===== src/rtl/gbt_tx_arbiter.sv =====
// gbt_tx_arbiter: round-robin framer of NREQ readout FIFOs onto the 16-bit GBT link (header, data, trailer).
// Optional test-pattern generator enabled by defining GBT_ARB_TEST_PAT_EN.
`timescale 1ns/1ps
module gbt_tx_arbiter #(
  parameter int NREQ = 4,
  parameter int MAX_BURST = 256,
  parameter logic [15:0] IDLE_WORD = 16'h50BC,
  parameter logic [3:0] HDR_TAG = 4'hA,
  parameter logic [3:0] TRL_TAG = 4'hE
) (
  input  logic CLK40,
  input  logic RST,
  input  logic ENA,
  input  logic [NREQ-1:0] READY,
  input  logic [NREQ-1:0] MT,
  input  logic [16*NREQ-1:0] DIN,
`ifdef GBT_ARB_TEST_PAT_EN
  input  logic TEST_MODE,
`endif
  output logic [NREQ-1:0] RD_EN,
  output logic [15:0] DOUT,
  output logic DVALID,
  output logic [NREQ-1:0] GRANT,
  output logic BUSY
);
`ifdef GBT_ARB_TEST_PAT_EN
  typedef enum logic [2:0] {IDLE, HDR, READ, TRL, TEST} state_t;
`else
  typedef enum logic [2:0] {IDLE, HDR, READ, TRL} state_t;
`endif
  localparam logic [10:0] MAXB = 11'(MAX_BURST);
  state_t state, nxt;
  logic [1:0] g, rr_ptr, pick;
  logic [10:0] cnt;
  logic [NREQ-1:0] onehot;
  logic [15:0] din_g, dw;
  logic found, rd, rd_d1, dv;
`ifdef GBT_ARB_TEST_PAT_EN
  logic [15:0] pat;
`endif
  assign onehot = NREQ'(1) << g;
  assign din_g = DIN[16*int'(g) +: 16];
  assign rd = (state == HDR || state == READ) && !(|(MT & onehot)) && cnt < MAXB;
  assign RD_EN = rd ? onehot : '0;
  assign GRANT = (state == HDR || state == READ || state == TRL) ? onehot : '0;
  assign BUSY = state != IDLE;
  // Scan downward so the nearest requester after rr_ptr is the last one assigned.
  always_comb begin
    found = 1'b0;
    pick = '0;
    for (int k = NREQ; k >= 1; k--) begin
      if (READY[(int'(rr_ptr) + k) % NREQ]) begin
        found = 1'b1;
        pick = 2'((int'(rr_ptr) + k) % NREQ);
      end
    end
  end
  always_comb begin
    nxt = state;
    case (state)
`ifdef GBT_ARB_TEST_PAT_EN
      IDLE: nxt = TEST_MODE ? TEST : (ENA && found) ? HDR : IDLE;
      TEST: nxt = TEST_MODE ? TEST : IDLE;
`else
      IDLE: nxt = (ENA && found) ? HDR : IDLE;
`endif
      HDR:  nxt = READ;
      READ: nxt = rd ? READ : TRL;
      TRL:  nxt = IDLE;
      default: nxt = IDLE;
    endcase
  end
  always_comb begin
    dv = state == HDR || state == TRL || rd_d1;
    dw = state == HDR ? {HDR_TAG, 10'd0, g} :
         state == TRL ? {TRL_TAG, cnt[9:0], g} :
         rd_d1 ? din_g : IDLE_WORD;
`ifdef GBT_ARB_TEST_PAT_EN
    if (state == TEST) begin
      dv = 1'b1;
      dw = pat;
    end
`endif
  end
  always_ff @(posedge CLK40) begin
    if (RST) begin
      state <= IDLE;
      g <= '0;
      rr_ptr <= 2'(NREQ - 1);
      cnt <= '0;
      rd_d1 <= 1'b0;
      DOUT <= IDLE_WORD;
      DVALID <= 1'b0;
`ifdef GBT_ARB_TEST_PAT_EN
      pat <= '0;
`endif
    end else begin
      state <= nxt;
      rd_d1 <= rd;
      DOUT <= dw;
      DVALID <= dv;
      if (state == IDLE && nxt == HDR) begin
        g <= pick;
        rr_ptr <= pick;
        cnt <= '0;
      end else if (rd) begin
        cnt <= cnt + 11'd1;
      end
`ifdef GBT_ARB_TEST_PAT_EN
      pat <= state == TEST ? pat + 16'd1 : '0;
`endif
    end
  end
endmodule

===== config.mk =====
export PLATFORM = asap7
export DESIGN_NAME = gbt_tx_arbiter
export DESIGN_NICKNAME = d
export VERILOG_FILES = /design/src/rtl/gbt_tx_arbiter.sv
export SDC_FILE = /design/constraint.sdc
export NUM_CORES = 1
export LEC_CHECK = 0
export ABC_AREA = 1
export BUFFER_PORTS_ARGS = -buffer_cell BUFx3_ASAP7_75t_R
export CAP_MARGIN = 5
export CORE_UTILIZATION = 55
export CORNER = TC
export CTS_CLUSTER_DIAMETER = 5
export DETAILED_ROUTE_END_ITERATION = 8
export HOLD_SLACK_MARGIN = 3.0
export PLACE_DENSITY = 0.85
export SKIP_LAST_GASP = 1
export SYNTH_ARGS = -nofsm -noshare
export SYNTH_HDL_FRONTEND = slang
export SYNTH_SLANG_ARGS = --single-unit

===== constraint.sdc =====
# times in ps, capacitances in fF
create_clock -name CLK40 -period 450 [get_ports CLK40]
set_input_delay 135 -clock CLK40 [delete_from_list [all_inputs] [get_ports CLK40]]
set_output_delay 135 -clock CLK40 [all_outputs]
set_load 1 [all_outputs]

### Word level (Yosys, flattened, before mapping)

Cells that the tools add are included.

* add/subtract/negate cells: 5
* multiplexer cells: 28
* equality and inequality tests: 4
* bitwise gates (word level): 5
* $lt $le $gt $ge: 5
* shift operators: 2
* reduce and logical (&&, ||, !) cells: 18

Operator list (count)
* 64-bit by 7-bit indexed part select with 16-bit output: 1
* 16-bit 2-to-1 mux: 3
* 3-bit by 4-bit less-than comparator with 1-bit output, second input constant: 4
* 1-bit 2-to-1 mux: 14
* 2-bit OR reduction: 6
* 11-bit by 1-bit adder with 11-bit output, second input constant: 1
* 11-bit by 9-bit less-than comparator with 1-bit output, second input constant: 1
* 1-bit binary-select mux with 2-bit select: 4
* 2-bit 2-to-1 mux: 4
* 4-bit 2-to-1 mux: 2
* 3-bit by 1-bit equality test with 1-bit output, second input constant: 2
* 3-bit by 2-bit equality test with 1-bit output, second input constant: 2
* 2-bit one-hot mux with 3 select lines: 1
* 2-bit by 1-bit adder with 2-bit output, second input constant: 2
* 2-bit adder, second input constant: 2
* 1-bit AND, first input constant: 4
* 4-bit AND: 1
* 1-bit logical AND: 4
* 1-bit logical OR: 4
* 4-bit OR reduction: 1
* 1-bit by 2-bit << shifter with 4-bit output, first input constant: 1
* 3-bit zero test: 1
* 3-bit nonzero test: 1
* 1-bit zero test: 1

* logic and storage cells: 75
* bits in registers: 36
* bits of input ports: 75
* output and inout bits: 26

### Logic depth before layout (Yosys ltp)

Gate-level depths: netlist (run 1).

* word-level depth: 16
* gate-level depth with buffers: 11
* depth with buffers taken out: 10

### Least setup slack after synthesis (run 1)

Ideal clock, no wire load.

* path kind: input -> output
* start: input port MT[1]
* end: output port RD_EN[0]
* arrival: 225.8 ps
* path buffers: 0
* required time: 315.0 ps
* slack: 89.2 ps
* stages on the path: 5
* cells stage by stage: INVx1 -> OAI21x1 -> NOR2x2 -> NAND2x2 -> NOR2x1

* cells in the longest elaborated chain, start to end: 6

RTL lines
* start: declaration: RTL line 15 `input logic [NREQ-1:0] MT,`
* 4-bit AND: RTL line 43 `assign rd = (state == HDR || state == READ) && !(|(MT & onehot)) && cnt < MAXB;`
* 4-bit OR reduction: RTL line 43
* 1-bit zero test: RTL line 43
* 1-bit logical AND (2 in a row): RTL line 43
* 4-bit 2-to-1 mux: RTL line 44 `assign RD_EN = rd ? onehot : '0;`
* end: declaration: RTL line 20 `output logic [NREQ-1:0] RD_EN,`

Every way passes these cells.

### Worst setup path in the final report (run 1)

* start: register state[0]
* end: output port RD_EN[1]

* cells in the longest elaborated chain, start to end: 5
* elaborated cells on any way between the ends: 6
* those cells by class: 2 x eq/ne; 1 x mux; 3 x reduce/logical

RTL lines
* start: declaration: RTL line 32 `state_t state, nxt;`
* start signal: assignment: RTL line 98 `state <= nxt;`
* 3-bit by 1-bit equality test with 1-bit output or 3-bit by 2-bit equality test with 1-bit output (tied branches): RTL line 43
* 1-bit logical OR *: RTL line 43
* 1-bit logical AND * (2 in a row): RTL line 43
* 4-bit 2-to-1 mux *: RTL line 44

Mark *: on every way between the ends. The rest lies on a longest branch, timed or not.

==> impl_metrics.tcl, run 1 <==
set metrics [dict create \
    io_buffers 100 \
    grt_pass1_wl_um 1290 \
    final_cell_area_um2 45.3 \
    ys_ff_latch 35 \
    path_buf_inv 2 \
    fin_cells 452 \
    clock.fmax_ghz 2.35 \
    start_util_pct 57.9 \
    syn_area_um2 34.3 \
    crit_required_ps 315 \
    num_io_pins 101 \
    worst_slack_ps 23.6 \
    cp_cell_sequence "BUFx3 > NAND2x1 > NAND2x1 > OAI21x1 > NOR2x2 > NAND2x2 > NOR2x1 > BUFx3" \
    post_cts_resized 0 \
    arrival_ps 291 \
    max-cap-violations 0 \
    status "completed" \
    vdd_drop_max_mv 1.93 \
    critPathKind "register to output port" \
    setup_viol 0 \
    postPlaceCellArea_um2 44.1 \
    drc 0 \
    first_global_vias 2708 \
    syn_nets 362 \
    tightest_slew_ps 148 \
    finalClockSkew_ps 5.02 \
    cts_buffer_depth 2 \
    insertion_delay_ps 53 \
    worst-path-max-fanout 6 \
    cts_tree "done" \
    rsz0062_at_grt "false" \
    grt_start_max_net_pins 19 \
    ys_types 34 \
    slowest_delay_ps 70 \
    totalWireLength_um 829 \
    num-fill-cells 331 \
    h-tree-depth 2 \
    fp.coreArea_um2 59.2 \
    die_x_um 9.90 \
    routabilityCongestion 0.541 \
    place_hpwl_um 676 \
    die_h_um 9.90 \
    synth_cells 287 \
    area_growth_pct 32.1 \
    dp.cells 438 \
    clk_pin_slew_ps 35 \
    die_area_um2 97.9 \
    grt-ovfl-total 0 \
    drtPass1Iterations 2 \
    ant_nets 0 \
    power_density_mw_per_mm2 6370 \
    slowest_stage "DFFHQNx1" \
    slew_headroom_pct 53.8 \
    viasPerCell 6.39 \
    post-place-ws_ps 47.9 \
    drive_gt1_share_pct 45.7 \
    cts.sinks 35 \
    p_leak_nw 42.8 \
    worstHoldPathType "register to register" \
    grt_use_total_pct 10.3 \
    yosys_warnings 1 \
    fin_tns_setup_ps 0 \
    power_mw 0.289 \
    period_share_pct 94.8 \
    drv_slew 0 \
    wire_per_inst_um 1.83 \
    avgSynthCellArea_um2 0.119 \
    finalHoldViolCount 0 \
    fin_crit_ps 426 \
    numCtsBuffers 5 \
    cp_top_family "simple AND/OR/NAND/NOR gates" \
    fin_util_pct 76.5 \
    vias 2888 \
    setup.worst_path.end_class "output port" \
    antennaDiodeCount 0 \
    nets 470 \
    drtIter0Drc 18 \
    start_kind "register" \
    seq_area_frac_synth_pct 29.8 \
    clockRootBuffer "BUFx2" \
    rows 28 \
    ctsHoldBuffers 0 \
    holdWs_ps 53.8 \
]
[cell families after synthesis]
kind of cell | share of synthesized area [%]
AOI/OAI and AO/OA | 30.4
xor gates and xnor gates | 0.468
buffers and inverters | 9.82
and+or+nand+nor | 29.6
DFF | 29.8
[layer usage]
layer | wire [µm] | part of all wire, % | global-route usage, %
M3 | 370 | 45 | 19.6
M6 | 0 | 0 | 0
M2 | 299 | 36 | 21.9
M7 | 0 | 0 | 0
M4 | 90 | 11 | 4.05
M5 | 68 | 8.2 | 5.12
[cells in the final DEF, fill, tap and decap left out]
cell type  count
BUFx3        111
INVx5          2
AOI22x1        2
INVx11         1
AOI221x1       1
AND5x1         2
AO22x1        20
BUFx4f         1
AND4x1         1
NOR2x2         9
NAND3x1        2
OR2x2          1
INVx2          2
OR3x1          3
BUFx2          6
OR4x1          1
AND3x1         6
DFFHQNx1      35
AOI21x1        9
AND2x4         2
OA211x2        5
INVx4          1
AOI211x1       1
AO21x2         1
AO21x1        16
NAND2x2        6
OAI21x1       18
AND2x2        15
NAND2x1       33
XOR2x2         1
NOR2x1        21
INVx1         43
OA21x2        17
AO221x1        1
[synth_stat cells (all sizes together)]
cell | number | area [µm²]
AND2 | 17 | 1.60
AND3 | 6 | 0.525
AND4 | 1 | 0.102
AND5 | 2 | 0.233
AO21 | 17 | 1.50
AO22 | 20 | 2.62
AO221 | 1 | 0.146
AOI21 | 9 | 1.05
AOI211 | 1 | 0.175
AOI22 | 2 | 0.292
AOI221 | 1 | 0.204
BUF | 10 | 0.991
DFFHQN | 35 | 10.2
INV | 48 | 2.38
NAND2 | 39 | 3.76
NAND3 | 2 | 0.321
NOR2 | 30 | 3.15
OA21 | 17 | 1.74
OA211 | 5 | 0.583
OAI21 | 18 | 2.10
OR2 | 1 | 0.0875
OR3 | 3 | 0.262
OR4 | 1 | 0.102
XOR2 | 1 | 0.160
[sequential cells by signal (all words and copies together) (netlist names)]
name and flops:
DOUT 16, rr_ptr 2, rd_d1 1, state 2, g 2, DVALID 1
cnt 11
[power by group]
part           internal (mW)  switching (mW)
clock                 0.0189          0.0321
sequential             0.103         0.00784
combinational         0.0605          0.0669
total                  0.182           0.107
[area by class of cell]
class | count | area [µm²] | area share [%]
sequential | 35 | 10.2 | 22.5
tap | 56 | 1.63 | 3.60
clock inverter | 1 | 0.102 | 0.225
timing repair buffer | 111 | 9.71 | 21.4
inverter | 48 | 2.38 | 5.25
multi-input combinational | 194 | 20.7 | 45.7
clock buffer | 7 | 0.554 | 1.22
[final timing paths]
path         slack, ps  cells past startpoint                   end                    from
max                 24                      8              RD_EN[1]     state[0]$_SDFF_PP0_
max reg2reg        108                      8   cnt[1]$_SDFFE_PP0P_  rr_ptr[0]$_SDFFE_PP1P_
min                 54                      1  cnt[10]$_SDFFE_PP0P_    cnt[10]$_SDFFE_PP0P_
min reg2reg         54                      1  cnt[10]$_SDFFE_PP0P_    cnt[10]$_SDFFE_PP0P_
[repair_timing]
action / CTS / global route
endpoints found under the setup margin: 0 / 2
setup buffers: 0 / 6
hold endpoints to repair: 0 / 0
No activity file was read; power rests on OpenSTA's default activity.
==> run 2: changes to the inputs <==
--- a/config.mk
+++ b/config.mk
@@ -5,15 +5,14 @@
 export SDC_FILE = /design/constraint.sdc
 export NUM_CORES = 1
 export LEC_CHECK = 0
-export ABC_AREA = 1
 export BUFFER_PORTS_ARGS = -buffer_cell BUFx3_ASAP7_75t_R
 export CAP_MARGIN = 5
-export CORE_UTILIZATION = 55
+export CORE_UTILIZATION = 54
 export CORNER = TC
 export CTS_CLUSTER_DIAMETER = 5
 export DETAILED_ROUTE_END_ITERATION = 8
 export HOLD_SLACK_MARGIN = 3.0
-export PLACE_DENSITY = 0.85
+export PLACE_DENSITY = 0.84
 export SKIP_LAST_GASP = 1
 export SYNTH_ARGS = -nofsm -noshare
 export SYNTH_HDL_FRONTEND = slang
==> run 2 against run 1 <==
  * Critical endpoint is now RD_EN[2]
  * Critical path depth is 3 lower
  * Global-route usage is 0.61 points lower
  * Critical path type unchanged
  * Synthesized cell count is 1.0% lower
  * Fmax is 2.5% lower
  * First-iteration DRC count grew to 3.2 times the previous value
  * Area after synthesis is 5.0% lower
  * Non-clock buffer count is 5 lower
  * Design area is 5.6% lower
  * Register-to-register slack better by 49 ps
  * Largest cell class unchanged
  * Combinational power is 22% lower
  * Count of clock-buffer cells in the layout is 1 higher
  * Sequential cell count stayed put
==> impl_metrics.tcl, run 2 <==
set metrics [dict create \
    status "completed" \
    synth_top_cell_area_share_pct 31.3 \
    synth_cells 284 \
    top_register "DOUT" \
    drive_gt1_share_pct 49.1 \
    holdPathEnd "cnt[10]$_SDFFE_PP0P_" \
    wire_per_inst_um 1.70 \
    h-tree-depth 2 \
    drtIter0Drc 58 \
    p_leak_nw 40.5 \
    async_flop_share_pct 0 \
    grt_start_max_net_pins 24 \
    clockRootBuffer "BUFx2" \
    totalWireLength_um 743 \
    viasPerCell 6.40 \
    ys_ff_latch 35 \
    start_kind "register" \
    yosysTopAreaCell "DFFHQNx1" \
    antennaDiodeCount 0 \
    seq_area_frac_synth_pct 31.3 \
    reg2reg_from "g[1]$_SDFFE_PP0P_" \
    final_common_cell "BUFx3" \
    die_h_um 9.77 \
    mostFrequentLayoutCells "BUFx3, INVx1, DFFHQNx1" \
    finalHoldViolCount 0 \
    vdd_drop_max_mv 1.84 \
    numCtsBuffers 5 \
    crit_required_ps 315 \
    ant_nets 0 \
    rsz0062_at_grt "false" \
    die_area_um2 95.4 \
    nets 455 \
    die_x_um 9.77 \
    max-cap-violations 0 \
    cts.sinks 35 \
    largest_register_ffs 16 \
    vias 2797 \
    grt-ovfl-total 0 \
    grt_pass1_wl_um 1200 \
    rr_worst_depth 5 \
    yosys_warnings 1 \
    period_share_pct 97.1 \
    holdCritStartpoint "cnt[10]$_SDFFE_PP0P_" \
    num_io_pins 101 \
    num-fill-cells 319 \
    critPathKind "register to output port" \
    m2Wirelength_um 249 \
    synthFlopType "DFFHQNx1" \
    fin_cells 437 \
    reg.largest.list "DOUT x16, cnt x11" \
    ys_types 31 \
    cts_buffer_depth 2 \
    post_cts_resized 0 \
    ctsHoldBuffers 0 \
    r2r_setup_slack_ps 157 \
    io_buffers 100 \
    slew_headroom_pct 66.2 \
    place_hpwl_um 613 \
    area_growth_pct 31.3 \
    dp.cells 429 \
    yosysMostFrequentCell "INVx1" \
    tightest_slew_ps 108 \
    fin_tns_setup_ps 0 \
    drc 0 \
    wl_m4_um 75 \
    power_density_mw_per_mm2 6650 \
    routabilityCongestion 0.554 \
    drtPass1Iterations 4 \
    grt_use_total_pct 9.70 \
    cts_tree "done" \
    worst-path-max-fanout 23 \
    syn_area_um2 32.6 \
    hold_depth 1 \
    cts_setup_buffers 0 \
    finalClockSkew_ps 5.33 \
    setup.worst_path.end_class "output port" \
    worstHoldPathType "register to register" \
    first_global_vias 2759 \
    clock.fmax_ghz 2.29 \
    fin_crit_ps 437 \
    ys_top_cells_by_count "INVx1, DFFHQNx1, NAND2x1" \
    fp.coreArea_um2 58.4 \
    rows 28 \
    arrival_ps 302 \
    syn_nets 359 \
    yosys-top-cells-area "DFFHQNx1, OA211x2, NAND2x1" \
    r2r_end "cnt[8]$_SDFFE_PP0P_" \
    clk_pin_slew_ps 35 \
    insertion_delay_ps 53 \
    avgSynthCellArea_um2 0.115 \
    drv_slew 0 \
    wl_m3_um 359 \
    setup_viol 0 \
    start_util_pct 55.8 \
]
-- run 2: changes by cell type after synthesis, sizes merged, moves of 3 or more --
cell	delta
OA211	+17
AOI21	-6
AO221	+10
AO22	-19
INV	+3
BUF	+7
NAND2	-13
NOR2	-17
AND2	+8
AO21	+5
OR4	+4
OAI21	-13
OR3	+12
-- run 2: kinds of logic (layout without fill, tap and decap cells) --
logic type | Yosys count | after routing | share of synthesized area [%]
simple gates | 96 | 96 | 26.4
xor+xnor | 1 | 1 | 0.537
buf+inv | 68 | 165 | 12.4
flops | 35 | 35 | 31.3
compound gates | 84 | 84 | 29.4
-- run 2: worst max-delay path by stage --
stage                       from  depth (start not counted)       end
2_1_floorplan              MT[1]                          5  RD_EN[3]
3_3_place_gp               MT[1]                          6  RD_EN[3]
3_5_place_dp               MT[1]                          6  RD_EN[3]
4_1_cts        g[1]$_SDFFE_PP0P_                          5  RD_EN[2]
5_1_grt        g[1]$_SDFFE_PP0P_                          5  RD_EN[2]
6_report       g[1]$_SDFFE_PP0P_                          5  RD_EN[2]
-- run 2: through the flow --
stage	hold WS (ps)	cell area [µm²]	utilization, %	power [mW]	setup WS (ps)
2_1_floorplan	52.3	32.6	-	0.187	72.3
3_3_place_gp	54.3	41.7	71.4	0.211	36.1
3_5_place_dp	55.8	41.7	71.4	0.212	35.0
4_1_cts	55.4	42.8	73.3	0.285	14.3
5_1_grt	55.8	42.8	73.3	0.292	2.69
6_report	55.8	42.8	73.3	0.284	12.9
-- run 2: power breakdown --
part | switching, mW | leakage [nW] | internal, mW | total (mW)
Sequential | 0.00572 | 7.75 | 0.103 | 0.108
Combinational | 0.0445 | 31.3 | 0.0546 | 0.0991
Clock | 0.0321 | 1.43 | 0.0447 | 0.0768
Total | 0.0823 | 40.5 | 0.202 | 0.284
-- run 2: area by class of cell --
class	count	area, µm²	share of cell area, %
clock buffer	8	1.08	2.52
inverter	51	2.25	5.25
multi-input combinational	181	18.3	42.8
sequential	35	10.2	23.9
tap	56	1.63	3.82
timing repair buffer	106	9.27	21.7
-- run 2: worst max-delay path: stages, from the launching register on --
cell and delay [ps]:
DFFHQNx2 102, NAND2x1 28, OA211x2 34, OA21x2 39, AND2x2 27, BUFx3 17
-- run 2: metal layers --
layer  global-route usage, %  vias up  part of all wire, %
M5                      5.33        0                  7.9
M6                         0        0                    0
M2                      19.1     1396                   34
M4                      3.64       62                   10
M7                         0        -                    0
M3                      19.4      191                   48
M1                         -     1148                    -
==> run 3: changes to the inputs <==
--- a/config.mk
+++ b/config.mk
@@ -13,6 +13,7 @@
 export DETAILED_ROUTE_END_ITERATION = 8
 export HOLD_SLACK_MARGIN = 3.0
 export PLACE_DENSITY = 0.84
+export RECOVER_POWER = 100
 export SKIP_LAST_GASP = 1
 export SYNTH_ARGS = -nofsm -noshare
 export SYNTH_HDL_FRONTEND = slang
==> run 3 against run 2 <==
  * Hold slack got worse by 0.56 ps
  * Sequential cell count stayed put
  * Total power down 0.77%
  * Cell count stayed put
  * Worst setup slack better by 0.58 ps
  * First-iteration DRC count shrank 3.4%
  * Non-clock buffer count unchanged
  * Sequential share of layout area increased by 0.23 points
  * Die area stayed put
  * Critical path type unchanged
  * Fmax rose by 0.13%
  * Count of clock-buffer cells in the layout stayed put
==> impl_metrics.tcl, run 3 (synthesis results as in run 2) <==
set metrics [dict create \
    status "completed" \
    drive_gt1_share_pct 49.1 \
    fin_util_pct 72.6 \
    cts.sinks 35 \
    grt-ovfl-total 0 \
    viasPerCell 6.51 \
    final_common_cell "BUFx3" \
    drc 0 \
    num_io_pins 101 \
    crit_path_start "g[1]$_SDFFE_PP0P_" \
    mostFrequentLayoutCells "BUFx3, INVx1, DFFHQNx1, BUFx2, NAND2x1" \
    worst-path-max-fanout 23 \
    die_h_um 9.77 \
    r2r_setup_slack_ps 159 \
    clock.fmax_ghz 2.29 \
    die_x_um 9.77 \
    worst_slack_ps 13.5 \
    numCtsBuffers 5 \
    place_hpwl_um 613 \
    die_area_um2 95.4 \
    cts_tree "done" \
    start_kind "register" \
    r2r_end "cnt[8]$_SDFFE_PP0P_" \
    grt_pass1_wl_um 1200 \
    reg.largest.list "DOUT x16, cnt x11" \
    clk_pin_slew_ps 35 \
    drtIter0Drc 56 \
    arrival_ps 302 \
    fp.coreArea_um2 58.4 \
    power_mw 0.282 \
    rows 28 \
    io_buffers 100 \
    first_global_vias 2759 \
    cts_buffer_depth 2 \
    ctsHoldBuffers 0 \
    top_register "DOUT" \
    cts_setup_buffers 0 \
    rr_worst_depth 5 \
    slew_headroom_pct 67.0 \
    start_util_pct 55.8 \
    nets 455 \
    rsz0062_at_grt "false" \
    period_share_pct 97.0 \
    endpoint "RD_EN[2]" \
    wire_per_inst_um 1.71 \
    critPathKind "register to output port" \
    p_leak_nw 38.9 \
    grt_start_max_net_pins 24 \
    post-place-ws_ps 35.0 \
    grt_use_total_pct 9.70 \
    finalHoldViolCount 0 \
    area_growth_pct 30.0 \
    largest_register_ffs 16 \
    totalWireLength_um 746 \
    h-tree-depth 2 \
    setup_viol 0 \
    num-fill-cells 329 \
    drv_slew 0 \
    max-cap-violations 0 \
    tightest_slew_ps 106 \
    power_density_mw_per_mm2 6660 \
    setup.worst_path.end_class "output port" \
    post_cts_resized 0 \
    vias 2844 \
    routabilityCongestion 0.554 \
    ant_nets 0 \
    finalClockSkew_ps 5.23 \
    crit_required_ps 315 \
    worstHoldPathType "register to register" \
    antennaDiodeCount 0 \
    insertion_delay_ps 53 \
    drtPass1Iterations 4 \
    fin_crit_ps 437 \
    fin_tns_setup_ps 0 \
    vdd_drop_max_mv 1.97 \
    clockRootBuffer "BUFx2" \
    reg2reg_from "g[1]$_SDFFE_PP0P_" \
]
[run 3: cell types whose count changed in the layout (fill, tap and decap cells not counted)]
cell,previous run,this run
BUFx2,6,34
BUFx3,106,78
[run 3: metrics by stage]
step	cells	hold slack, ps	instance area [µm²]
6_report	437	55.3	42.4
5_1_grt	437	55.8	42.4
4_1_cts	437	55.4	42.8
3_5_place_dp	429	55.8	41.7
3_3_place_gp	429	54.3	41.7
2_1_floorplan	284	52.3	32.6
[run 3: where the power goes]
group / switching, mW / internal (mW) / total [mW]
clock network: 0.0324 / 0.0447 / 0.0771
registers: 0.00569 / 0.103 / 0.108
logic: 0.0443 / 0.0523 / 0.0967
total: 0.0824 / 0.200 / 0.282
[run 3: final cells by class]
cell class              instances  area (µm²)  share of cell area [%]
clock buffers                   8        1.08                    2.55
flip-flops and latches         35        10.2                    24.1
inverters                      51        2.25                    5.30
repair buffers                106        8.86                    20.9
multi-input cells             181        18.3                    43.3
well taps                      56        1.63                    3.85
[run 3: routing by layer]
layer  track usage [%]  part of all wire (%)  routed length, µm  vias to the layer above
M6                   0                     0                  0                        0
M5                5.33                   7.8                 58                        0
M3                19.4                    48                360                      195
M2                19.1                    34                251                     1441
M1                   -                     -                  -                     1148
M4                3.64                    10                 75                       60
M7                   0                     0                  0                        -
[run 3: how the worst min path moves through the flow]
stage / from / to / slack, ps / depth (start not counted)
global route: cnt[10]$_SDFFE_PP0P_ / cnt[10]$_SDFFE_PP0P_ / 56 / 1
global placement: cnt[10]$_SDFFE_PP0P_ / cnt[10]$_SDFFE_PP0P_ / 54 / 1
finish: cnt[10]$_SDFFE_PP0P_ / cnt[10]$_SDFFE_PP0P_ / 55 / 1
floorplan: cnt[10]$_SDFFE_PP0P_ / cnt[10]$_SDFFE_PP0P_ / 52 / 1
detailed placement: cnt[10]$_SDFFE_PP0P_ / cnt[10]$_SDFFE_PP0P_ / 56 / 1
CTS: cnt[10]$_SDFFE_PP0P_ / cnt[10]$_SDFFE_PP0P_ / 55 / 1
[run 3: critical path: stages (launching register included)]
cell      delay [ps]
DFFHQNx2         101
NAND2x1           27
OA211x2           34
OA21x2            38
AND2x2            27
BUFx3             17
